`src/rtl/arb_pkg.sv`:
```
// Shared types and helpers for the round-robin handshake arbiters.
package arb_pkg;

    localparam int unsigned MAX_REQ = 16;

    typedef enum logic {
        ARB    = 1'b0,
        LOCKED = 1'b1
    } arb_state_t;

    // Advance a round-robin index, wrapping from n-1 back to 0.
    function automatic int unsigned wrap_inc(input int unsigned idx, input int unsigned n);
        return (idx == n - 1) ? 0 : idx + 1;
    endfunction

endpackage

```
`src/rtl/rr_priority_pick.sv`:
```
// Combinational rotating-priority picker: first set request at or above start, wrapping.
module rr_priority_pick #(
    parameter int unsigned num_req  = 4,
    parameter int unsigned id_width = $clog2(num_req)
) (
    input  logic [num_req-1:0]  req,
    input  logic [id_width-1:0] start,
    output logic                found_c,
    output logic [id_width-1:0] winner_c
);

    int unsigned idx;

    always_comb begin
        found_c  = 1'b0;
        winner_c = '0;
        idx      = 0;
        for (int unsigned off = 0; off < num_req; off++) begin
            idx = 32'(start) + off;
            if (idx >= num_req) begin
                idx = idx - num_req;
            end
            if (!found_c && req[idx]) begin
                found_c  = 1'b1;
                winner_c = id_width'(idx);
            end
        end
    end

endmodule

```
`src/rtl/rr_handshake_arbiter.sv`:
```
// N-to-1 round-robin arbiter onto one REQ/ACK channel with a registered output
// stage and optional per-beat grant locking for multi-beat packets.
module rr_handshake_arbiter
    import arb_pkg::*;
#(
    parameter int unsigned  bit_width = 32,
    parameter int unsigned  num_req   = 4,
    localparam int unsigned id_width  = $clog2(num_req)
) (
    input  logic                          clk,
    input  logic                          rst,
    output logic [num_req-1:0]            dInREQ,
    input  logic [num_req-1:0]            dInACK,
    input  logic [num_req-1:0]            dInLOCK,
    input  logic [num_req*bit_width-1:0]  dIN,
    output logic                          dOutACK,
    input  logic                          dOutREQ,
    output logic [bit_width-1:0]          dOUT,
    output logic [id_width-1:0]           dOutID,
    output logic                          locked
);

    if (num_req < 2 || num_req > MAX_REQ) begin : g_bad_num_req
        $error("rr_handshake_arbiter: num_req out of range");
    end

    arb_state_t            state_q, state_d;
    logic [id_width-1:0]   ptr_q, ptr_d;
    logic [id_width-1:0]   owner_q, owner_d;
    logic [bit_width-1:0]  dout_q, dout_d;
    logic [id_width-1:0]   dout_id_q, dout_id_d;
    logic                  dout_ack_q, dout_ack_d;

    logic                  accept_c;
    logic                  fire_c;
    logic [num_req-1:0]    cand_c;
    logic [id_width-1:0]   start_c;
    logic                  found_c;
    logic [id_width-1:0]   winner_c;
    logic [bit_width-1:0]  beat_c;
    logic                  lock_c;

    // While locked only the owner may compete, so the picker sees a one-hot mask.
    always_comb begin
        cand_c  = dInACK;
        start_c = ptr_q;
        if (state_q == LOCKED) begin
            cand_c          = '0;
            cand_c[owner_q] = dInACK[owner_q];
            start_c         = owner_q;
        end
    end

    rr_priority_pick #(
        .num_req  (num_req),
        .id_width (id_width)
    ) u_pick (
        .req      (cand_c),
        .start    (start_c),
        .found_c  (found_c),
        .winner_c (winner_c)
    );

    always_comb begin
        beat_c = '0;
        lock_c = 1'b0;
        for (int unsigned i = 0; i < num_req; i++) begin
            if (winner_c == id_width'(i)) begin
                beat_c = dIN[i*bit_width +: bit_width];
                lock_c = dInLOCK[i];
            end
        end
    end

    // Grant and next-state; the stage refills in the same cycle it drains.
    always_comb begin
        accept_c   = !dout_ack_q || dOutREQ;
        fire_c     = 1'b0;
        dInREQ     = '0;
        state_d    = state_q;
        ptr_d      = ptr_q;
        owner_d    = owner_q;
        dout_d     = dout_q;
        dout_id_d  = dout_id_q;
        dout_ack_d = dout_ack_q;

        if (!rst && accept_c && found_c) begin
            fire_c           = 1'b1;
            dInREQ[winner_c] = 1'b1;
        end

        if (fire_c) begin
            dout_d     = beat_c;
            dout_id_d  = winner_c;
            dout_ack_d = 1'b1;
            ptr_d      = id_width'(wrap_inc(32'(winner_c), num_req));
            if (lock_c) begin
                state_d = LOCKED;
                owner_d = winner_c;
            end else begin
                state_d = ARB;
            end
        end else if (dout_ack_q && dOutREQ) begin
            dout_ack_d = 1'b0;
        end
    end

    always_ff @(posedge clk or posedge rst) begin
        if (rst) begin
            state_q    <= ARB;
            ptr_q      <= '0;
            owner_q    <= '0;
            dout_q     <= '0;
            dout_id_q  <= '0;
            dout_ack_q <= 1'b0;
        end else begin
            state_q    <= state_d;
            ptr_q      <= ptr_d;
            owner_q    <= owner_d;
            dout_q     <= dout_d;
            dout_id_q  <= dout_id_d;
            dout_ack_q <= dout_ack_d;
        end
    end

    assign dOutACK = dout_ack_q;
    assign dOUT    = dout_q;
    assign dOutID  = dout_id_q;
    assign locked  = (state_q == LOCKED);

endmodule

```
`config.mk`:
```
export PLATFORM = ihp-sg13g2
export DESIGN_NAME = rr_handshake_arbiter
export DESIGN_NICKNAME = d
export VERILOG_FILES = /design/src/rtl/arb_pkg.sv /design/src/rtl/rr_priority_pick.sv /design/src/rtl/rr_handshake_arbiter.sv
export SDC_FILE = /design/constraint.sdc
export NUM_CORES = 1
export LEC_CHECK = 0
export BUFFER_PORTS_ARGS = -buffer_cell sg13g2_buf_2
export CAP_MARGIN = 5
export CORE_MARGIN = 35
export CORE_UTILIZATION = 30
export DETAILED_ROUTE_END_ITERATION = 12
export GPL_TIMING_DRIVEN = 1
export HOLD_SLACK_MARGIN = 0.1
export PLACE_DENSITY = 0.55
export SYNTH_ARGS = -nofsm -noshare
export SYNTH_HDL_FRONTEND = slang
export SYNTH_SLANG_ARGS = --single-unit
```
`constraint.sdc`:
```
create_clock -name clk -period 3.1 [get_ports clk]
set_input_delay 0.62 -clock clk [delete_from_list [all_inputs] [get_ports clk]]
set_output_delay 0.62 -clock clk [all_outputs]
set_load 0.01 [all_outputs]
```
# Yosys cells after proc, flatten, opt, wreduce, memory -nomap -nowiden
# Index checks and enable logic that the tools add are counted.
[word_totals] ramBits=0 latch_bits=0 rom_bits=0 ff_bits=40 memories=0 inputBits=139 out_inout_bits=40
[classes] n_mul=0 n_addsub=8 eq_ne=3 n_lt_le_gt_ge=12 n_reduce_logical=17 n_shift=0 bitwise=1 div=0 n_mux=42
[ops] cell="2-to-1 mux 32 bit" n=8
[ops] cell="less-than comparator 32 x 3 -> 1 bit (second input constant)" n=4
[ops] cell=">= comparator 32 x 3 -> 1 bit (second input constant)" n=3
[ops] cell="subtractor 32 x 3 -> 32 bit (second input constant)" n=3
[ops] cell="2-to-1 mux 1 bit" n=19
[ops] cell="2-to-1 mux 2 bit" n=6
[ops] cell="binary-select mux 1 bit (select 2 bit)" n=5
[ops] cell="logical AND 1 bit" n=8
[ops] cell="2-to-1 mux 4 bit" n=2
[ops] cell="adder 2 x 2 -> 3 bit (second input constant)" n=2
[ops] cell="less-than comparator 2 x 3 -> 1 bit (second input constant)" n=2
[ops] cell="logical NOT 1 bit" n=5
[ops] cell="AND 4 bit" n=1
[ops] cell="demux 1 bit (select 2 bit)" n=2
[ops] cell="== test 2 bit (second input constant)" n=2
[ops] cell=">= comparator 2 x 1 -> 1 bit (second input constant)" n=2
[ops] cell="subtractor 2 x 3 -> 4 bit (second input constant)" n=1
[ops] cell="adder 2 x 1 -> 3 bit (second input constant)" n=1
[ops] cell=">= comparator 2 x 3 -> 1 bit (second input constant)" n=1
[ops] cell="adder 2 x 1 -> 2 bit (second input constant)" n=1
[ops] cell="== test 2 x 1 -> 1 bit (second input constant)" n=1
[ops] cell="logical NOT 2 bit" n=1
[ops] cell="AND reduction 2 bit" n=1
[ops] cell="nonzero test 2 bit" n=1
[ops] cell="logical OR 1 bit" n=1

# Depth between registers and ports, before layout
[depth] depth_word=24 depth_mapped=11

# By module
# From an unflattened synthesis, not the netlist that was laid out.
[unflattened] cells_unflattened=176 area_unflattened_um2=4517.9
[by_module_without_submodules] mod="rr_handshake_arbiter" n_inst=1 area_each_um2=4381.8 seq_area_each_um2=1959.6 cells_each=162
[by_module_without_submodules] mod="rr_priority_pick" n_inst=1 area_each_um2=136.1 seq_area_each_um2=0.0 cells_each=14

# Least setup slack after synthesis
# Ideal clock, no wire load.
[synth_timing] path_type="input-to-output" from="input rst" to="output dInREQ[1]" n_path_buf=3 path_stages=8 t_required_ps=2480 slack_ps=472 arrival_time_ps=2008 cell_sequence="inv_1 and2_1 o21ai_1 buf_2 nor2_1 buf_2 buf_2 nor2b_1"
[synth_via] elab_chain_cells=4
[synth_rtl] item="from (decl)" line="rr_handshake_arbiter.sv:11" source="input logic rst,"
[synth_rtl] item="logical NOT 1 bit (no line)"
[synth_rtl] item="logical AND 1 bit (2 in series)" line="rr_handshake_arbiter.sv:87" source="if (!rst && accept_c && found_c) begin"
[synth_rtl] item="2-to-1 mux 4 bit" line="rr_handshake_arbiter.sv:87"
[synth_rtl] item="to (decl)" line="rr_handshake_arbiter.sv:12" source="output logic [num_req-1:0] dInREQ,"
# No other way between the ends.

# Worst setup path after layout
[layout_timing] from="input dInACK[3]" to="output dInREQ[3]"
[layout_via] elab_chain_cells=21 elab_cells_between_ends=33
[layout_rtl] item="from (decl)" line="rr_handshake_arbiter.sv:13" source="input logic [num_req-1:0] dInACK,"
[layout_rtl] item="binary-select mux 1 bit (select 2 bit)" line="rr_handshake_arbiter.sv:49" source="cand_c[owner_q] = dInACK[owner_q];"
[layout_rtl] item="2-to-1 mux 1 bit (not written as such)" line="rr_handshake_arbiter.sv:49"
[layout_rtl] item="AND 4 bit (no line)"
[layout_rtl] item="2-to-1 mux 4 bit (*)" line="rr_handshake_arbiter.sv:47" source="if (state_q == LOCKED) begin"
[layout_rtl] item="binary-select mux 1 bit (select 2 bit)" line="rr_priority_pick.sv:23" source="if (!found_c && req[idx]) begin"
[layout_rtl] item="2-to-1 mux 1 bit (not written as such)" line="rr_priority_pick.sv:23"
[layout_rtl] item="2-to-1 mux 1 bit" line="rr_priority_pick.sv:23"
[layout_rtl] item="logical NOT 1 bit" line="rr_priority_pick.sv:23"
[layout_rtl] item="[... 5 more ...]"
[layout_rtl] item="logical NOT 1 bit" line="rr_priority_pick.sv:23"
[layout_rtl] item="logical AND 1 bit" line="rr_priority_pick.sv:23"
[layout_rtl] item="2-to-1 mux 2 bit" line="rr_priority_pick.sv:23"
[layout_rtl] item="less-than comparator 2 x 3 -> 1 bit (not written as such) / >= comparator 2 x 1 -> 1 bit (equally long branches)" line="rr_handshake_arbiter.sv:89" source="dInREQ[winner_c] = 1'b1;"
[layout_rtl] item="logical AND 1 bit (not written as such)" line="rr_handshake_arbiter.sv:89"
[layout_rtl] item="2-to-1 mux 1 bit (not written as such)" line="rr_handshake_arbiter.sv:89"
[layout_rtl] item="demux 1 bit (select 2 bit)" line="rr_handshake_arbiter.sv:89"
[layout_rtl] item="2-to-1 mux 4 bit (*)" line="rr_handshake_arbiter.sv:87"
# Every way passes the cells marked *; elsewhere a longest branch is shown, timed or not. The select of a mux whose other input is x is not followed.

==> run_results.csv <==
group,metric,value,unit
grt,track_usage,0.0564,
worst_setup_path,critical_path_class,"primary input to output pin",
worst_setup_path,crit_start,"dInACK[3]",
timing,fanout_violations,0,
clock_tree,clock_path_buffers,2,
logic_synthesis,yosysTopAreaCell,"dfrbpq_1",
timing,number_of_max_slew_violations_in_the_final_report,0,
logic_synthesis,synth_compound_area_frac,0.122,
die,placement_rows,33,
worst_setup_path,critPathCaptureType,"output pin",
power_and_ir_drop,power_leakage,628,nW
power_and_ir_drop,ir_worst_vdd,3680,µV
drt,wire_per_inst,34.3,µm
clock_tree,cts_resized,0,
clock_tree,tritoncts_clock_tree,"done",
logic_synthesis,synth_top_area_frac,0.385,
logic_synthesis,synth.top_cells.by_area,"dfrbpq_1 38%, mux2_1 26%, nand2_1 10%",
timing,timing.clock.skew,0.00618,ns
logic_synthesis,synth.yosys.warnings,1,
power_and_ir_drop,power_per_cell_area,444,nW/µm²
status,run_status,"complete, no violations",
timing,final.setup.tns,0,ns
min_path,holdCritStartpoint,"dOUT[9]",
clock_tree,cts_num_sinks,40,
grt,largest_net_degree_at_the_start_of_global_routing,9,
placement,placement.cell_area,6630,µm²
die,io_pins,179,
logic_synthesis,post_synthesis_share_of_cell_area_spent_on_and_or_nand_and_nor_gates,0.159,
placement,detailedPlacementHpwl,15200,µm
logic_synthesis,synth_nets,443,
run,max-cap-violations,0,
worst_setup_path,worstReg2RegStart,"ptr_q[0]",
final_layout,final_cell_count_no_fill,504,
logic_synthesis,netlist_area,5090,µm²
grt,vias_in_the_first_global_route,3055,
timing,setup_repair_after_global_routing_missed_its_margin,"false",
logic_synthesis,synth_xor_xnor_area_share,0.00285,
die,die-area,40100,µm²
timing,relSlewSlack,0.899,
die,initial_utilization,0.314,
clock_tree,cts.repair_timing.setup_buffer_count,0,
timing,post-route-period-util,0.791,
timing,report.final.setup_viol,0,
logic_synthesis,yosys.cell_types.count,26,
drt,drt_first_iter_violations,51,
placement,placedCellCount,495,
placement,io_buffers,178,
logic_synthesis,synth_cells,304,
clock_tree,insertion_delay,0.23,ns
clock_tree,clk_transition_reported_paths,0.04,ns
drt,drtAntennaViolNets,0,
clock_tree,inserted_clock_buffers,9,
logic_synthesis,synth-seq-cells,40,
grt,grt_overflow_total,0,
drt,total_wirelength,17300,µm
power_and_ir_drop,power,3.00,mW
worst_setup_path,required_time_at_the_endpoint_of_the_critical_path,2.48,ns
die,tap_cell_count,0,
die,core_area,16200,µm²
final_layout,design_area,6760,µm²
die,die_width,200,µm
placement,place.gp.congestion,0.599,
final_layout,flow.area_growth_from_synthesis,32.8,%
drt,detail_route.vias_per_cell,5.47,
die,chip_height,200,µm
clock_tree,root_buffer,"buf_4",
logic_synthesis,synth.mux.area_fraction,0.257,
logic_synthesis,synthesis.area_per_instance,16.7,µm²
final_layout,antenna_cells_inserted,0,
drt,drt_first_pass_iters,4,
timing,finalHoldViolCount,0,
timing,final.min_clock_period,2.45,ns
final_layout,finish.net_count,645,
min_path,hold_class,"register to register",
clock_tree,cts-hold-fix-buffers,0,
logic_synthesis,proportion_of_synthesized_chip_area_in_sequential_cells,0.385,
final_layout,share_of_layout_cells_above_drive_strength_1,0.377,
grt,initial_antenna_violation_count,0,
clock_tree,htree_levels,3,
timing,timing.fmax,408,MHz
worst_setup_path,setup.worst_path.start_class,"primary input",
logic_synthesis,synth_comb_area_leader,"multiplexers",
worst_setup_path,worst-path-max-fanout,8,
timing,worst_slew_pin_slew,0.253,ns
drt,detail_route.drc_violations,0,
final_layout,final_core_utilization,0.417,
grt,grt_pass1_wl,23800,µm
drt,route.vias.total,2758,
worst_setup_path,arrival,1.83,ns
cells by family after synthesis:
| group | count (synthesis) |
|---|---|
| muxes | 72 |
| and+or+nand+nor | 102 |
| xor gates and xnor gates | 1 |
| AOI/OAI and AO/OA | 58 |
| DFF | 40 |
| buffers and inverters | 31 |
worst paths after layout:
path	cells past startpoint	slack (ns)	to
worst max-delay path	8	0.65	dInREQ[3]
worst min-delay path	2	0.28	dOUT[9]
worst max register to register	12	0.96	dOUT[20]
worst min register to register	2	0.28	dOUT[9]
max in group asynchronous	4	1.87	dOUT[23]
min in group asynchronous	2	0.70	dOUT[12]
per-stage QoR:
step / hold WS, ns / worst slack [ns]
global placement: 0.271 / 0.649
finish: 0.281 / 0.649
global route: 0.299 / 0.526
floorplan: 0.282 / 0.472
detailed placement: 0.272 / 0.582
CTS: 0.284 / 0.639
cells in the mapped netlist:
cell type and count:
mux2_1 72, nand2_1 72, dfrbpq_1 40, a22oi_1 36
buf_2 10, a21oi_1 8, buf_8 8, inv_1 7
o21ai_1 7, and2_1 6, a21o_1 5, nand2b_1 4
nor2_1 4, nor2b_1 4, buf_1 3, buf_4 3
nor3_1 3, nand3_1 2, nand3b_1 2, or2_1 2
a21oi_2 1, a221oi_1 1, nor2b_2 1, nor3_2 1
nor4_1 1, xor2_1 1
cell usage in the layout (no fill, tap or decap), drive strengths merged:
cell type,netlist,final
nor3,4,4
o21ai,7,7
or2,2,2
a22oi,36,36
nor2,4,4
nand3,2,2
a21o,5,5
dfrbpq,40,40
nand3b,2,2
nand2b,4,4
nor2b,5,5
xor2,1,1
a21oi,9,9
mux2,72,72
nor4,1,1
a221oi,1,1
inv,7,7
nand2,72,72
and2,6,6
buf,24,224
power by group:
| part | internal [mW] | total [mW] | switching (mW) |
|---|---|---|---|
| logic | 0.874 | 1.64 | 0.766 |
| registers | 1.05 | 1.14 | 0.0885 |
| clock network | 0.106 | 0.222 | 0.115 |
critical path, stage by stage:
cell and delay [ns]:
buf_2 0.06, buf_1 0.14, mux2_1 0.15, nand3_1 0.10, a221oi_1 0.27, nor2b_2 0.24, nor2b_1 0.13, buf_2 0.12
cell type report:
| class | count | area, µm² |
|---|---|---|
| Fill cell | 1047 | 9470 |
| Multi-Input combinational cell | 233 | 2750 |
| Sequential cell | 40 | 1960 |
| Timing Repair Buffer | 215 | 1880 |
| Clock buffer | 9 | 131 |
| Inverter | 7 | 38.1 |
flip-flops by register name, summed over array words and instances, names as in the netlist:
signal,count
dOUT,32
dOutACK,1
dOutID,2
locked,1
owner_q,2
ptr_q,2
metal layers:
layer | global-route usage | wire length (µm) | vias up
Metal4 | 0 | 122 | 0
Metal5 | 0 | 0 | -
Metal3 | 0.0900 | 7400 | 20
Metal2 | 0.141 | 9780 | 1232
Metal1 | - | - | 1506
No activity file was read; power rests on OpenSTA's default activity.
